### src/rtl/pipe_hazard_scoreboard.sv
// pipe_hazard_scoreboard: ID-stage hazard detection, load-use/multi-cycle stalls and EX forwarding selects.
// Entries track stages 1 (EX) through NSTAGE (WB); rdy names the stage whose output carries the result.
module pipe_hazard_scoreboard #(
  parameter int AW       = 5,
  parameter int NSTAGE   = 3,
  parameter int LOAD_LAT = 1,
  parameter int MCYC_LAT = 4
) (
  input  logic                      clk_i,
  input  logic                      rst_i,
  input  logic                      id_valid_i,
  input  logic [AW-1:0]             id_rs_i,
  input  logic [AW-1:0]             id_rt_i,
  input  logic                      id_rs_use_i,
  input  logic                      id_rt_use_i,
  input  logic [AW-1:0]             id_rd_i,
  input  logic                      id_wen_i,
  input  logic                      id_load_i,
  input  logic                      id_mcyc_i,
  input  logic                      flush_i,
  output logic                      stall_o,
  output logic                      bubble_o,
  output logic                      ex_hold_o,
  output logic [$clog2(NSTAGE)-1:0] fwd_a_o,
  output logic [$clog2(NSTAGE)-1:0] fwd_b_o,
  output logic [31:0]               stall_cnt_o
);
  localparam int FW = $clog2(NSTAGE);
  localparam int RW = $clog2(NSTAGE + 1);
  localparam int CW = $clog2(MCYC_LAT + 1);

  typedef struct packed {
    logic          valid;
    logic [AW-1:0] rd;
    logic          wen;
    logic [RW-1:0] rdy;
    logic [AW-1:0] rs;
    logic [AW-1:0] rt;
    logic          rs_use;
    logic          rt_use;
    logic          mcyc;
  } entry_t;

  entry_t        st [1:NSTAGE];
  entry_t        id_e;
  logic [CW-1:0] cnt;
  logic          hazard;
  logic          mcyc_busy;
  logic          issue;

  function automatic logic prod(input entry_t e, input logic [AW-1:0] opr, input logic use_f);
    return use_f & e.valid & e.wen & (e.rd != '0) & (e.rd == opr);
  endfunction

  always_comb begin
    id_e = '{valid: 1'b1, rd: id_rd_i, wen: id_wen_i,
             rdy: id_load_i ? RW'(1 + LOAD_LAT) : RW'(1),
             rs: id_rs_i, rt: id_rt_i, rs_use: id_rs_use_i, rt_use: id_rt_use_i,
             mcyc: id_mcyc_i};
    hazard = 1'b0;
    // A producer still short of its rdy stage cannot be forwarded to the next EX cycle.
    for (int s = 1; s <= NSTAGE; s++)
      if (s + 1 <= int'(st[s].rdy) &&
          (prod(st[s], id_rs_i, id_rs_use_i) || prod(st[s], id_rt_i, id_rt_use_i)))
        hazard = 1'b1;
    hazard    = hazard & id_valid_i;
    mcyc_busy = st[1].valid & st[1].mcyc & (cnt != '0);
    stall_o   = mcyc_busy | (hazard & ~flush_i);
    ex_hold_o = mcyc_busy;
    issue     = id_valid_i & ~stall_o & ~flush_i;
    bubble_o  = ~mcyc_busy & ~issue;
  end

  always_comb begin
    fwd_a_o = '0;
    fwd_b_o = '0;
    // Descending scan so the youngest (smallest t) matching producer wins.
    for (int t = NSTAGE; t >= 2; t--) begin
      if (st[1].valid && t > int'(st[t].rdy) && prod(st[t], st[1].rs, st[1].rs_use))
        fwd_a_o = FW'(t - 1);
      if (st[1].valid && t > int'(st[t].rdy) && prod(st[t], st[1].rt, st[1].rt_use))
        fwd_b_o = FW'(t - 1);
    end
  end

  always_ff @(posedge clk_i) begin
    if (rst_i) begin
      for (int s = 1; s <= NSTAGE; s++) st[s] <= '0;
      cnt         <= '0;
      stall_cnt_o <= '0;
    end else begin
      stall_cnt_o <= stall_cnt_o + 32'(stall_o);
      for (int s = 3; s <= NSTAGE; s++) st[s] <= st[s-1];
      st[2] <= mcyc_busy ? '0 : st[1];
      if (!mcyc_busy) st[1] <= issue ? id_e : '0;
      cnt <= issue ? (id_mcyc_i ? CW'(MCYC_LAT - 1) : '0) : (cnt != '0 ? cnt - 1'b1 : cnt);
    end
  end
endmodule

### config.mk
export PLATFORM = ihp-sg13g2
export DESIGN_NAME = pipe_hazard_scoreboard
export DESIGN_NICKNAME = d
export VERILOG_FILES = /design/src/rtl/pipe_hazard_scoreboard.sv
export SDC_FILE = /design/constraint.sdc
export NUM_CORES = 1
export LEC_CHECK = 0
export ABC_AREA = 1
export BUFFER_PORTS_ARGS = -buffer_cell sg13g2_buf_2
export CELL_PAD_IN_SITES_DETAIL_PLACEMENT = 1
export CELL_PAD_IN_SITES_GLOBAL_PLACEMENT = 2
export CORE_UTILIZATION = 40
export DETAILED_ROUTE_END_ITERATION = 7
export HOLD_SLACK_MARGIN = 0.06
export PLACE_DENSITY_LB_ADDON = 0.1
export REMOVE_ABC_BUFFERS = 1
export SLEW_MARGIN = 40
export SYNTH_ARGS = -nofsm -noshare
export SYNTH_HDL_FRONTEND = slang
export SYNTH_SLANG_ARGS = --single-unit
### constraint.sdc
create_clock -name clk_i -period 4.2 [get_ports clk_i]
set_clock_uncertainty 0.2 [all_clocks]
set_input_delay 0.21 -clock clk_i [delete_from_list [all_inputs] [get_ports clk_i]]
set_output_delay 0.21 -clock clk_i [all_outputs]
set_load 0.02 [all_outputs]
Word level (Yosys, flattened, before mapping). Memories as Yosys holds them, arrays and structs flattened. Index checks and enable logic that the tools add are counted.

Flip-flop bits (word level): 35. Bits in latches: 0. Bits in writable memories: 66. Bits in read-only memories: 0. Output and inout port bits: 39. Word-level logic and storage cells: 100. Memories: 1.

Memories: st (words 3, bits a word 22, rd ports 3, clocked after Yosys merged registers in 0, wr ports 3, RTL line 44) `entry_t st [1:NSTAGE];`.

$add $sub $neg: 2. $mul: 0. Divide/modulo/power cells: 0. $lt $le $gt $ge: 4. Equal/unequal tests: 8. Shifts and indexed selects: 0. Mux-type cells: 21. Bitwise operators: 47. Reductions and logical operators: 15.

Operators with widths (number): $mux 22 (5); $eq 5x5->1 (8); $and 1x1->1 (39); $add 32x1->32 (1); $reduce_bool 5->1 (3); $mux 2 (6); $logic_and 1x1->1 (8); $mux 1 (8); $mux 3 (2); $gt 2x2->1 const A (2); $le 2x2->1 const A (2); $not 1->1 (4); $or 1x1->1 (4); $reduce_bool 3->1 (1); $sub 3x1->3 const B (1); $logic_or 1x1->1 (2); $reduce_bool 2->1 (1).

Logic depth before layout (Yosys ltp). Gate-level depths: netlist of run 1. An unclocked memory read counts as a cell.

Depth after elaboration: 17. Mapped depth: 22.

Least setup slack after synthesis of run 1. OpenSTA, ideal clock, no wires.

Path type: register -> register. From: reg st[0][63] (netlist name). To: reg stall_cnt_o[31]. Arrival: 2.270 ns. Required time: 3.882 ns. Path slack: 1.612 ns. Cell stages (with the launch flop): 23. Buffers on the path: 0. Clock period less this slack: 2.588 ns. Path through: dfrbpq_1 > inv_4 > nand2_1 > nand2_1 > nor2_1 > nand3_1 > nand2_1 > nand2_1 > nand2_1 > nand2_2 > nand2_2 > nand4_1 > nor3_2 > nand4_1 > nor3_2 > nand4_1 > nor3_2 > nand4_1 > nor2_2 > nand2_2 > nor2_2 > nand3_1 > nor2b_1.

RTL lines: end signal, assigned (RTL line 92) `stall_cnt_o <= stall_cnt_o + 32'(stall_o);`; end, declared (RTL line 26) `output logic [31:0] stall_cnt_o`.

Worst setup path after layout of run 1.
From: in id_rs_i[3]. To: reg stall_cnt_o[31].

Cells in the longest elaborated chain, start to end: 10.

Ends and longest elaborated chain: start, declared (RTL line 12) `input logic [AW-1:0] id_rs_i,`; $eq 5x5->1 (RTL line 52) `return use_f & e.valid & e.wen & (e.rd != '0) & (e.rd == opr);`; $and 1x1->1 (RTL line 52); $logic_or 1x1->1 (RTL line 64) `(prod(st[s], id_rs_i, id_rs_use_i) || prod(st[s], id_rt_i, id_rt_use_i)))`; $logic_and 1x1->1 (RTL line 63) `if (s + 1 <= int'(st[s].rdy) &&`; $mux 1 (RTL line 63); $mux 1 * (RTL line 63); $and 1x1->1 * (RTL line 66) `hazard = hazard & id_valid_i;`; $and 1x1->1 * (RTL line 68) `stall_o = mcyc_busy | (hazard & ~flush_i);`; $or 1x1->1 * (RTL line 68); $add 32x1->32 * (RTL line 92).

Mark *: on every way between the ends. The rest lies on a longest branch, timed or not. A chain may end at the register's enable or synchronous reset.

==> metrics.md, run 1 <==
| Metric | Value |
|---|---|
| Status | finished with violations |
| Failing checks | max-fanout violations |
| Cts repair resizes | 0 |
| Place WS | 1.048 ns |
| Grt total ovfl | 0 |
| CP Data Arrival Time | 3.16 ns |
| Ant. Diodes | 0 |
| Tot Pwr | 1.537 mW |
| Fin nets | 645 |
| Crit-path cells | dlygate4sd3_1, buf_2, xor2_1, nor3_1, nand2_1, nand2_1, nand2_1, nand2_1, nand2_2, nand2_2, nand4_1, nor3_2, nand4_1, nor3_2, nand4_1, nor3_2, nand4_1, nor2_2, nand2_2, nor2_2, nand3_1, nor2b_1 |
| CTS Hold Buffers Added | 22 |
| First-iteration detailed-routing DRC count | 118 |
| Slowest cell on crit path | dlygate4sd3_1 |
| Critical R2R Launch | st[0][63] |
| DP Cell Count | 580 |
| CTS sink cnt | 75 |
| Tapcell Cnt | 0 |
| Clock Tree Root | buf_4 |
| Lkg Pwr | 482.1 nW |
| GP Congestion | 0.4911 |
| Pins over their fanout limit | 1 |
| Routed vias | 3129 |
| Max Cap Viol | 0 |
| Worst endpoint required time | 4.22 ns |
| Vias in the first global route | 3402 |
| Via density | 5.014 |
| Worst setup path start | id_rs_i[3] |
| Area Overhead vs Synth | 28.07% |
| Type of the worst setup path | input port to register |
| Routed WL per cell | 21.81 um |
| Peak supply drop | 1319 uV |
| Row Count | 34 |
| Setup ws final | 1.066 ns |
| Synth warn | 2 |
| Post-DP HPWL | 10780 um |
| Worst slew pin tran | 0.2917 ns |
| Core area | 16660 um2 |
| Clk slew on worst S/H paths | 0.03 ns |
| Non-Filler Instances | 624 |
| DRC | 0 |
| Initial antenna violation count | 0 |
| Util after Layout | 51.99% |
| Number of synthesized register bits | 75 |
| Skew-Pair Late Insertion Delay | 0.33 ns |
| Num ports | 63 |
| Post-Syn Area | 6762 um2 |
| Height of the die | 165.0 um |
| Largest net degree at the start of global routing | 17 |
| Initial core utilization | 40.60% |
| Die ar. | 27230 um2 |
| Hold Crit Start | st[0][57] |
| Final Max Tran Viols | 0 |
| First-pass GRT wire length | 21920 um |
| Synth cell types | 26 |
| Final period util | 74.61% |
| Routed Antenna Nets | 0 |
| H-tree levels | 4 |
| Setup bufs post-CTS | 0 |
| Drt total wl | 13610 um |
| Final hold vios | 0 |
| Setup TNS | 0 ns |
| Unrepaired setup endpoints after global routing | false |
| Pwr Density | 177.5 nW/um2 |
| Longest Clk Path Bufs | 2 |
| Synthesized area per cell | 15.33 um2 |
| Max Fclk | 319.1 MHz |
| # port buffers | 62 |
| Share of cells above drive strength 1 | 15.71% |
| Critical Path Start Type | input port |
| CP max FO | 5 |
| Worst min-delay path class | register to register |
| Setup Viol. Count Final | 0 |
| CTS tree | done |
| GRT Overall Usage | 7.260% |
| Slew margin rel. | 88.37% |
| Syn Inst Count | 441 |
| Period minus WS final | 3.134 ns |
| Critical Path Max Stage Delay | 0.36 ns |
| FILL cells | 1177 |
| CTS Buf Count | 17 |
| Worst setup EP type | register |
| Sequential fraction of the synthesis area | 54.33% |
| Chip width | 165.0 um |
| DR pass1 iterations | 4 |
-- synth_stat cells --
library cell | n | area (um2)
buf_2 | 1 | 9.072
and2_1 | 2 | 18.14
dfrbpq_1 | 75 | 3674
inv_4 | 1 | 10.89
nor2_2 | 2 | 21.77
nor2_1 | 63 | 457.2
nor4_1 | 8 | 87.09
nor3_1 | 33 | 299.4
a221oi_1 | 2 | 29.03
nand3_1 | 14 | 127.0
nand4_1 | 9 | 97.98
o21ai_1 | 28 | 254.0
and3_1 | 1 | 12.70
nand2_1 | 68 | 493.5
nor3_2 | 4 | 65.32
a21oi_1 | 7 | 63.50
xor2_1 | 21 | 304.8
nand2_2 | 5 | 54.43
nor2b_1 | 13 | 117.9
inv_1 | 58 | 315.7
inv_2 | 7 | 50.80
a22oi_1 | 2 | 21.70
tiehi | 1 | 7.258
xnor2_1 | 7 | 101.6
nand2b_1 | 1 | 9.072
buf_1 | 8 | 58.06
-- path summary, 6_finish.rpt --
| kind | to | slack (ns) | cells after the start |
|---|---|---|---|
| worst max register to register | stall_cnt_o[31] | 1.12 | 20 |
| worst min-delay path | st[0][79] | 0.07 | 2 |
| worst min register to register | st[0][79] | 0.07 | 2 |
| worst max-delay path | stall_cnt_o[31] | 1.07 | 22 |
-- layout make-up --
type,instances,area [um2],share of cell area [%]
clock buffer,17,391.9,4.525
clock inverter,5,27.22,0.3143
inverter,66,377.4,4.358
multi-input combinational,290,2636,30.44
sequential,75,3674,42.43
tie,75,544.3,6.285
timing repair buffer,96,1009,11.65
-- cells by family (layout without fill, tap and decap cells) --
logic type	Yosys count	count (layout)	share of synthesized area, %
AOI/OAI and AO/OA	39	39	5.446
other	1	75	0.1073
and+or+nand+nor	223	223	27.53
DFF	75	75	54.33
buffers and inverters	75	184	6.574
xor gates and xnor gates	28	28	6.010
-- through the flow --
| step | hold slack, ns | cell area (um2) |
|---|---|---|
| final | 0.06801 | 8660 |
| after global routing | 0.08651 | 8660 |
| after CTS | 0.07184 | 8660 |
| after detailed placement | 0.06109 | 7882 |
| after global placement | 0.06194 | 7882 |
| after floorplan | 0.04795 | 7232 |
-- metal layers --
metal / part of all wire [%] / wire, um / track usage, %
Metal2: 57 / 7819 / 19.22
Metal3: 42 / 5673 / 10.75
Metal4: 0.85 / 115 / 0
Metal5: 0 / 0 / 0
-- layout by cell type (no fill, tap or decap), drive strengths merged --
cell type and n:
and2 2, nor3 37, a22oi 2, xor2 21
nand2b 1, nor2 65, nand4 9, dfrbpq 75
nor2b 13, buf 91, xnor2 7, tiehi 75
nand2 73, nand3 14, a21oi 7, nor4 8
o21ai 28, and3 1, dlygate4sd3 22, a221oi 2
inv 71
-- report_power, final --
part | internal, mW | switching (mW)
registers | 0.978 | 0.00659
clock network | 0.290 | 0.192
logic | 0.0316 | 0.0383
total | 1.30 | 0.236
-- worst max-delay path: cells and delay by family --
| family | cells | cell delay (ns) |
|---|---|---|
| and+or+nand+nor | 19 | 2.35 |
| buffers and inverters | 2 | 0.46 |
| xor gates and xnor gates | 1 | 0.11 |
-- flip-flops by register name, indices dropped and copies added, names as in the netlist --
name         count
stall_cnt_o     32
cnt              3
st              40
No activity file was read; power rests on OpenSTA's default activity.
==> run 2, diff against run 1 <==
--- a/config.mk
+++ b/config.mk
@@ -5,11 +5,11 @@
 export SDC_FILE = /design/constraint.sdc
 export NUM_CORES = 1
 export LEC_CHECK = 0
-export ABC_AREA = 1
+export ABC_AREA = 0
 export BUFFER_PORTS_ARGS = -buffer_cell sg13g2_buf_2
 export CELL_PAD_IN_SITES_DETAIL_PLACEMENT = 1
 export CELL_PAD_IN_SITES_GLOBAL_PLACEMENT = 2
-export CORE_UTILIZATION = 40
+export CORE_UTILIZATION = 35
 export DETAILED_ROUTE_END_ITERATION = 7
 export HOLD_SLACK_MARGIN = 0.06
 export PLACE_DENSITY_LB_ADDON = 0.1
==> constraint.sdc (replaced) <==
create_clock -name clk_i -period 2.6 [get_ports clk_i]
set_clock_uncertainty 0.2 [all_clocks]
set_input_delay 0.13 -clock clk_i [delete_from_list [all_inputs] [get_ports clk_i]]
set_output_delay 0.13 -clock clk_i [all_outputs]
set_load 0.02 [all_outputs]
==> run 2 against run 1 <==
Against the previous run:
- the run still ends with max-fanout violations unresolved
- synthesized cell count is 4.5% lower
- non-clock buffer count is 17 higher
- count of clock-buffer cells in the layout stayed put
- die area is 19% higher
- critical endpoint is now bubble_o
==> metrics.md, run 2 <==
| Metric | Value |
|---|---|
| Fin nets | 623 (-3.4%) |
| Routed WL per cell | 25.54 um (+17%) |
| Max Fclk | 441.5 MHz |
| Final Max Tran Viols | 0 (unchanged) |
| Number of flip-flops in the largest register | 40 (unchanged) |
| CTS tree | done |
| Metal4 Wirelength | 51 um (-56%) |
| H-tree levels | 4 (unchanged) |
| Syn Inst Count | 421 (-4.5%) |
| Failing checks | max-fanout violations |
| Synthesized area per cell | 17.40 um2 (+13%) |
| Sequential fraction of the synthesis area | 50.17% (-4.2 points) |
| Max Cap Viol | 0 (unchanged) |
| Cts repair resizes | 0 (unchanged) |
| Height of the die | 179.7 um (+8.9%) |
| Largest regs | st (40), stall_cnt_o (32), cnt (3) |
| CP max FO | 7 (+2) |
| Clk slew on worst S/H paths | 0.03 ns (about the same) |
| Drt total wl | 15380 um (+13%) |
| Hold Crit Start | st[0][65] |
| DR WL Metal3 | 6857 um (+21%) |
| Metal2 wire length | 8466 um (+8.3%) |
| CP Data Arrival Time | 1.94 ns (-1.22 ns) |
| FILL cells | 1361 (+16%) |
| CTS Buf Count | 17 (unchanged) |
| Setup ws final | 0.3347 ns (-0.7317 ns) |
| Most frequent cells in the layout | dfrbpq_1 (75), tiehi (75), buf_2 (63) |
| Post-synth top area cell | dfrbpq_1 |
| Via density | 5.510 (+9.9%) |
| Post-Syn Area | 7325 um2 (+8.3%) |
| Num ports | 63 (unchanged) |
| Share of cells above drive strength 1 | 14.95% (-0.75 points) |
| Vias in the first global route | 3752 (+10%) |
| Yosys top cell area share | 50.17% (-4.2 points) |
| Chip width | 179.7 um (+8.9%) |
| Status | finished with violations |
| Final hold vios | 0 (unchanged) |
| Routed Antenna Nets | 0 (unchanged) |
| Initial core utilization | 36.37% (-4.2 points) |
| Slew margin rel. | 83.79% (-4.6 points) |
| Die ar. | 32280 um2 (+19%) |
| Multi-input gate area | 3297 um2 (+25%) |
| Setup TNS | 0 ns (unchanged) |
| Worst setup path start | id_rt_i[4] |
| Worst setup EP type | primary output |
| Skew-Pair Late Insertion Delay | 0.29 ns (-0.04 ns) |
| Worst min-delay path class | register to register |
| Unrepaired setup endpoints after global routing | false |
| Pwr Density | 318.0 nW/um2 (+79%) |
| Largest net degree at the start of global routing | 17 (unchanged) |
| Synth cell types | 33 (+27%) |
| # port buffers | 62 (unchanged) |
| Seq. cell area | 3674 um2 (unchanged) |
| Clock Tree Root | buf_8 |
| Count leader, synth | dfrbpq_1 |
| Core area | 20140 um2 (+21%) |
| Worst slew pin tran | 0.4064 ns (+0.1147 ns) |
| Top post-synthesis cells by count | dfrbpq_1 (75), nor2_1 (39), xor2_1 (34) |
| Critical R2R Launch | stall_cnt_o[2] |
| Worst endpoint required time | 2.27 ns (-1.95 ns) |
| CTS sink cnt | 75 (unchanged) |
| Synth warn | 2 (unchanged) |
| Pins over their fanout limit | 1 (unchanged) |
| Lkg Pwr | 668.7 nW (+39%) |
| Initial antenna violation count | 0 (unchanged) |
| Top reg by flops | st |
| Routed vias | 3317 (+6.0%) |
| First-iteration detailed-routing DRC count | 122 (+3.4%) |
| Period minus WS final | 2.265 ns |
| Setup Viol. Count Final | 0 (unchanged) |
| Type of the worst setup path | input port to primary output |
| Number of synthesized register bits | 75 (unchanged) |
| First-pass GRT wire length | 25060 um (+14%) |
| Post-DP HPWL | 11930 um (+11%) |
| Place WS | 0.5868 ns (-0.4613 ns) |
| Critical Path Start Type | input port |
| Final period util | 87.13% |
| Top_reg_cell synth | dfrbpq_1 |
| Area Overhead vs Synth | 29.58% |
| Tapcell Cnt | 0 (unchanged) |
| GRT Overall Usage | 6.855% (-0.40 points) |
| Grt total ovfl | 0 (unchanged) |
| DR pass1 iterations | 4 (unchanged) |
| Peak supply drop | 4428 uV (+240%) |
| Longest Clk Path Bufs | 2 (unchanged) |
| Ant. Diodes | 0 (unchanged) |
| Row Count | 37 (+8.8%) |
| GP Congestion | 0.4888 (-0.47%) |
| DRC | 0 (unchanged) |
| Util after Layout | 47.13% (-4.9 points) |
| Synth top area cells | dfrbpq_1 (50%), xor2_1 (6.7%), nor2_1 (3.9%), a22oi_1 (3.3%), a21oi_1 (3.1%) |
## run 2: changes by cell type in the layout (fill, tap and decap cells not counted), moves of 9 or more
cell / before / now
a21oi_1: 7 / 25
inv_1: 63 / 17
nand2_1: 68 / 13
xor2_1: 21 / 34
nor3_1: 33 / 12
buf_8: 16 / 1
or3_1: 0 / 17
and2_1: 2 / 12
nor2_1: 63 / 39
a22oi_1: 2 / 22
mux2_1: 0 / 9
buf_16: 0 / 16
buf_1: 12 / 28
nor2b_1: 13 / 22
## run 2: path summary, 6_finish.rpt
check	end	slack [ns]	cells past startpoint
max reg2reg	stall_cnt_o[30]	0.61	8
min reg2reg	st[0][87]	0.07	1
max	bubble_o	0.33	11
min	st[0][87]	0.07	1
## run 2: layout make-up
class | instances | area share (%)
Clock buffer | 17 | 7.895
Clock inverter | 5 | 0.2868
Inverter | 12 | 0.6882
Multi-Input combinational cell | 305 | 34.74
Sequential cell | 75 | 38.71
Tie cell | 75 | 5.735
Timing Repair Buffer | 113 | 11.95
## run 2: cells by family (layout without fill, tap and decap cells)
group	count (synthesis)	count (layout)	synth area share, %
AO/OA/AOI/OAI	73	73	9.650
other	1	75	0.09909
AND/OR/NAND/NOR	180	180	24.60
buffers and inverters	40	147	4.732
XOR/XNOR	43	43	8.522
flip-flops	75	75	50.17
multiplexers	9	9	2.230
## run 2: repair_timing
item	CTS	global route
setup endpoints to repair	0	0
hold buffers	22	0
endpoints found under the hold margin	36	0
setup buffers	0	0
## run 2: critical path, cell delays in order
cell,delay (ns)
dlygate4sd3_1,0.37
buf_2,0.11
xor2_1,0.12
nor4_2,0.16
a22oi_1,0.15
nor3_1,0.20
nor4_1,0.11
buf_1,0.18
buf_1,0.18
nor2_1,0.11
buf_2,0.13
## run 2: through the flow
step / area [um2] / power, mW / hold WS (ns) / cells
3_3_place_gp: 8355 / 1.692 / 0.06589 / 558
4_1_cts: 9491 / 3.044 / 0.06230 / 602
2_1_floorplan: 7581 / 1.647 / -0.02010 / 467
3_5_place_dp: 8355 / 1.693 / 0.07032 / 558
6_report: 9491 / 3.018 / 0.07298 / 602
5_1_grt: 9491 / 3.106 / 0.08768 / 602
## run 2: where the power goes
group	switching (mW)	internal (mW)	total [mW]
clock network	0.392	0.925	1.32
logic	0.0590	0.0526	0.112
registers	0.0105	1.58	1.59
total	0.461	2.56	3.02
## run 2: per-layer routing
| metal | GRT usage (%) | part of all wire [%] | up-vias |
|---|---|---|---|
| Metal5 | 0 | 0 | - |
| Metal4 | 0 | 0.33 | 0 |
| Metal3 | 11.03 | 45 | 18 |
| Metal2 | 16.99 | 55 | 1473 |
| Metal1 | - | - | 1826 |
==> run 3, diff against run 2 <==
--- a/config.mk
+++ b/config.mk
@@ -5,11 +5,11 @@
 export SDC_FILE = /design/constraint.sdc
 export NUM_CORES = 1
 export LEC_CHECK = 0
-export ABC_AREA = 0
+export ABC_AREA = 1
 export BUFFER_PORTS_ARGS = -buffer_cell sg13g2_buf_2
 export CELL_PAD_IN_SITES_DETAIL_PLACEMENT = 1
 export CELL_PAD_IN_SITES_GLOBAL_PLACEMENT = 2
-export CORE_UTILIZATION = 35
+export CORE_UTILIZATION = 33
 export DETAILED_ROUTE_END_ITERATION = 7
 export HOLD_SLACK_MARGIN = 0.06
 export PLACE_DENSITY_LB_ADDON = 0.1
==> run 3 against run 2 <==
Against the previous run:
- the run still ends with max-fanout violations unresolved
- final area fell by 1.7%
- clock power barely moved
- count of clock-buffer cells in the layout did not move
- sequential share of layout area rose by 0.86 points
- non-clock buffer count rose by 12
- setup slack got worse by 0.29 ns
- power rose by 0.65%
- wire length fell by 5.2%
- largest power group unchanged
==> metrics.md, run 3 (same netlist as run 1, synthesis figures left out) <==
| Metric | Value |
|---|---|
| Chip width | 178.2 um (-0.84%) |
| Worst slew pin tran | 0.4021 ns (-0.004346 ns) |
| Largest regs | st (40), stall_cnt_o (32), cnt (3) |
| Final period util | 98.11% (+11 points) |
| Critical Path Start Type | input port |
| Crit path depth | 24 (+13) |
| Gate power share | 3.9% (+0.2 points) |
| Crit-path cells | dlygate4sd3_1, buf_2, inv_1, nor3_1, nand2_2, nand2_2, nand2_2, nand2_2, nand2_2, nand2_2, nand4_1, nor3_2, nand4_1, buf_4, nor3_2, nand4_1, nor3_2, nand4_1, buf_2, nor2_2, nand2_2, nor2_2, nand3_1, nor2b_1 |
| Max Cap Viol | 0 (unchanged) |
| Most frequent CP cell | nand2_2 |
| Grt total ovfl | 0 (unchanged) |
| Pwr Density | 325.6 nW/um2 (+2.4%) |
| DR pass1 iterations | 7 (+3) |
| Area Overhead vs Synth | 37.97% |
| Worst endpoint required time | 2.58 ns (+0.31 ns) |
| GP Congestion | 0.4983 (+1.9%) |
| CTS tree | done |
| Share of cells above drive strength 1 | 19.30% (+4.3 points) |
| CTS Buf Count | 17 (unchanged) |
| Max Fclk | 392.0 MHz (-11%) |
| Pins over their fanout limit | 1 (unchanged) |
| Final Max Tran Viols | 0 (unchanged) |
| Worst reg2reg endpoint | stall_cnt_o[31] |
| Clk slew on worst S/H paths | 0.03 ns (about the same) |
| First-iteration detailed-routing DRC count | 100 (-18%) |
| Worst setup EP type | register |
| Lkg Pwr | 650.2 nW (-2.8%) |
| Critical Path Max Stage Delay | 0.36 ns (about the same) |
| Routed Antenna Nets | 0 (unchanged) |
| Vias in the first global route | 3620 (-3.5%) |
| R2R cell count | 24 (+16) |
| Worst Hold End | st[0][57] |
| CP top delay family | simple AND/OR/NAND/NOR gates |
| Failing checks | max-fanout violations |
| Reg power frac | 52.4% (-0.3 points) |
| Critical R2R Launch | st[0][63] |
| CTS sink cnt | 75 (unchanged) |
| Peak supply drop | 6075 uV (+37%) |
| First-pass GRT wire length | 23490 um (-6.3%) |
| Most frequent cells in the layout | tiehi (75), dfrbpq_1 (65), inv_1 (63), buf_2 (63), nand2_1 (60) |
| Routed WL per cell | 22.31 um (-13%) |
| DRC | 0 (unchanged) |
| Worst hold stages | 1 (unchanged) |
| Flop-to-flop setup slack | 0.06 ns (-0.55 ns) |
| Clock power share | 43.6% (about the same) |
| Tot Pwr | 3.038 mW (+0.65%) |
| Slowest cell on crit path | dlygate4sd3_1 |
| Height of the die | 178.2 um (-0.84%) |
| CP Data Arrival Time | 2.53 ns (+0.59 ns) |
| Largest net degree at the start of global routing | 17 (unchanged) |
| Status | finished with violations |
| Setup Viol. Count Final | 0 (unchanged) |
| Period minus WS final | 2.551 ns (+0.2855 ns) |
| Routed vias | 3228 (-2.7%) |
| Initial antenna violation count | 0 (unchanged) |
| Drt total wl | 14570 um (-5.2%) |
| Ant. Diodes | 0 (unchanged) |
| Num ports | 63 (unchanged) |
| NetSw | 0.4757 mW (+3.2%) |
| Commonest non-fill, non-tap cell in the layout | tiehi |
| Slew margin rel. | 83.96% (+0.17 points) |
| Tapcell Cnt | 0 (unchanged) |
| Util after Layout | 46.79% (-0.33 points) |
| CP max FO | 4 (-3) |
| Longest Clk Path Bufs | 2 (unchanged) |
| Clock Tree Root | buf_8 |
| Cell internal pwr | 2.562 mW (+0.20%) |
| Initial core utilization | 33.92% (-2.5 points) |
| Worst min-delay path class | register to register |
| Via density | 4.943 (-10%) |
| Number of flip-flops in the largest register | 40 (unchanged) |
| Post-DP HPWL | 11560 um (-3.1%) |
| # port buffers | 62 (unchanged) |
| H-tree levels | 4 (unchanged) |
| Fin nets | 674 (+8.2%) |
| Skew-Pair Late Insertion Delay | 0.29 ns (about the same) |
| Core area | 19940 um2 (-1.0%) |
| GRT Overall Usage | 6.598% (-0.26 points) |
| Die ar. | 31740 um2 (-1.7%) |
| Top reg by flops | st |
| Final hold vios | 0 (unchanged) |
| Hold Crit Start | st[0][35] |
| Row Count | 37 (unchanged) |
| Unrepaired setup endpoints after global routing | true |
| Sw frac | 15.66% (+0.38 points) |
| Type of the worst setup path | input port to register |
| Crit path buf inv count | 5 (unchanged) |
[run 3: cell types whose count changed in the layout (fill, tap and decap cells not counted), sizes merged, moves of 10 or more]
| cell | previous run | this run |
|---|---|---|
| a21oi | 26 | 7 |
| a22oi | 22 | 2 |
| and2 | 12 | 2 |
| buf | 108 | 119 |
| inv | 17 | 71 |
| nand2 | 14 | 73 |
| nor2 | 40 | 65 |
| nor3 | 12 | 37 |
| or3 | 17 | 0 |
| xor2 | 34 | 21 |
[run 3: worst max-delay path by stage]
stage / start / endpoint / slack [ns]
CTS: st[0][62] / stall_cnt_o[31] / 0.003
detailed placement: st[0][60] / stall_cnt_o[31] / -0.04
finish: id_rs_use_i / stall_cnt_o[31] / 0.05
global placement: st[0][60] / stall_cnt_o[31] / 0.02
global route: id_rs_use_i / stall_cnt_o[31] / -0.20
floorplan: st[0][63] / stall_cnt_o[31] / 0.01
[run 3: area by class of cell]
type / count / area (um2)
fill: 1422 / 10610
clock inverter: 5 / 27.22
inverter: 66 / 381.0
clock buffer: 17 / 749.3
tie: 75 / 544.3
timing repair buffer: 125 / 1237
sequential: 75 / 3692
multi-input combinational: 290 / 2698
[run 3: layer usage]
metal / vias to the layer above / global-route usage [%] / wire length [um]
Metal5: - / 0 / 0
Metal4: 0 / 0 / 109
Metal3: 23 / 10.43 / 6207
Metal2: 1394 / 16.59 / 8253
Metal1: 1811 / - / -
[run 3: power by group through the flow]
stage | Clock (mW) | Combinational (mW) | Sequential [mW]
after floorplan | 0 | 0.0525 | 1.60
after global placement | 0 | 0.0947 | 1.61
after detailed placement | 0 | 0.0957 | 1.61
after CTS | 1.35 | 0.116 | 1.59
after global routing | 1.40 | 0.134 | 1.59
final | 1.33 | 0.119 | 1.59
[run 3: repair_timing]
action                                  in CTS  in global routing
hold buffers                                23                  0
gates resized for setup                      6                 21
hold endpoints to repair                    43                  0
pin swaps                                    0                  2
endpoints found under the setup margin       6                 12
setup buffers                                1                  7
[run 3: metrics by stage]
stage / TNS [ns] / instances / cell area [um2] / hold WS (ns) / worst slack (ns)
detailed placement: -0.08358 / 602 / 8050 / 0.06207 / -0.04110
finish: 0 / 653 / 9330 / 0.07035 / 0.04925
global route: -1.221 / 653 / 9330 / 0.08220 / -0.1961
CTS: 0 / 648 / 9221 / 0.07033 / 0.003065
global placement: 0 / 602 / 8050 / 0.06119 / 0.01628
floorplan: 0 / 506 / 7232 / -0.01722 / 0.01217
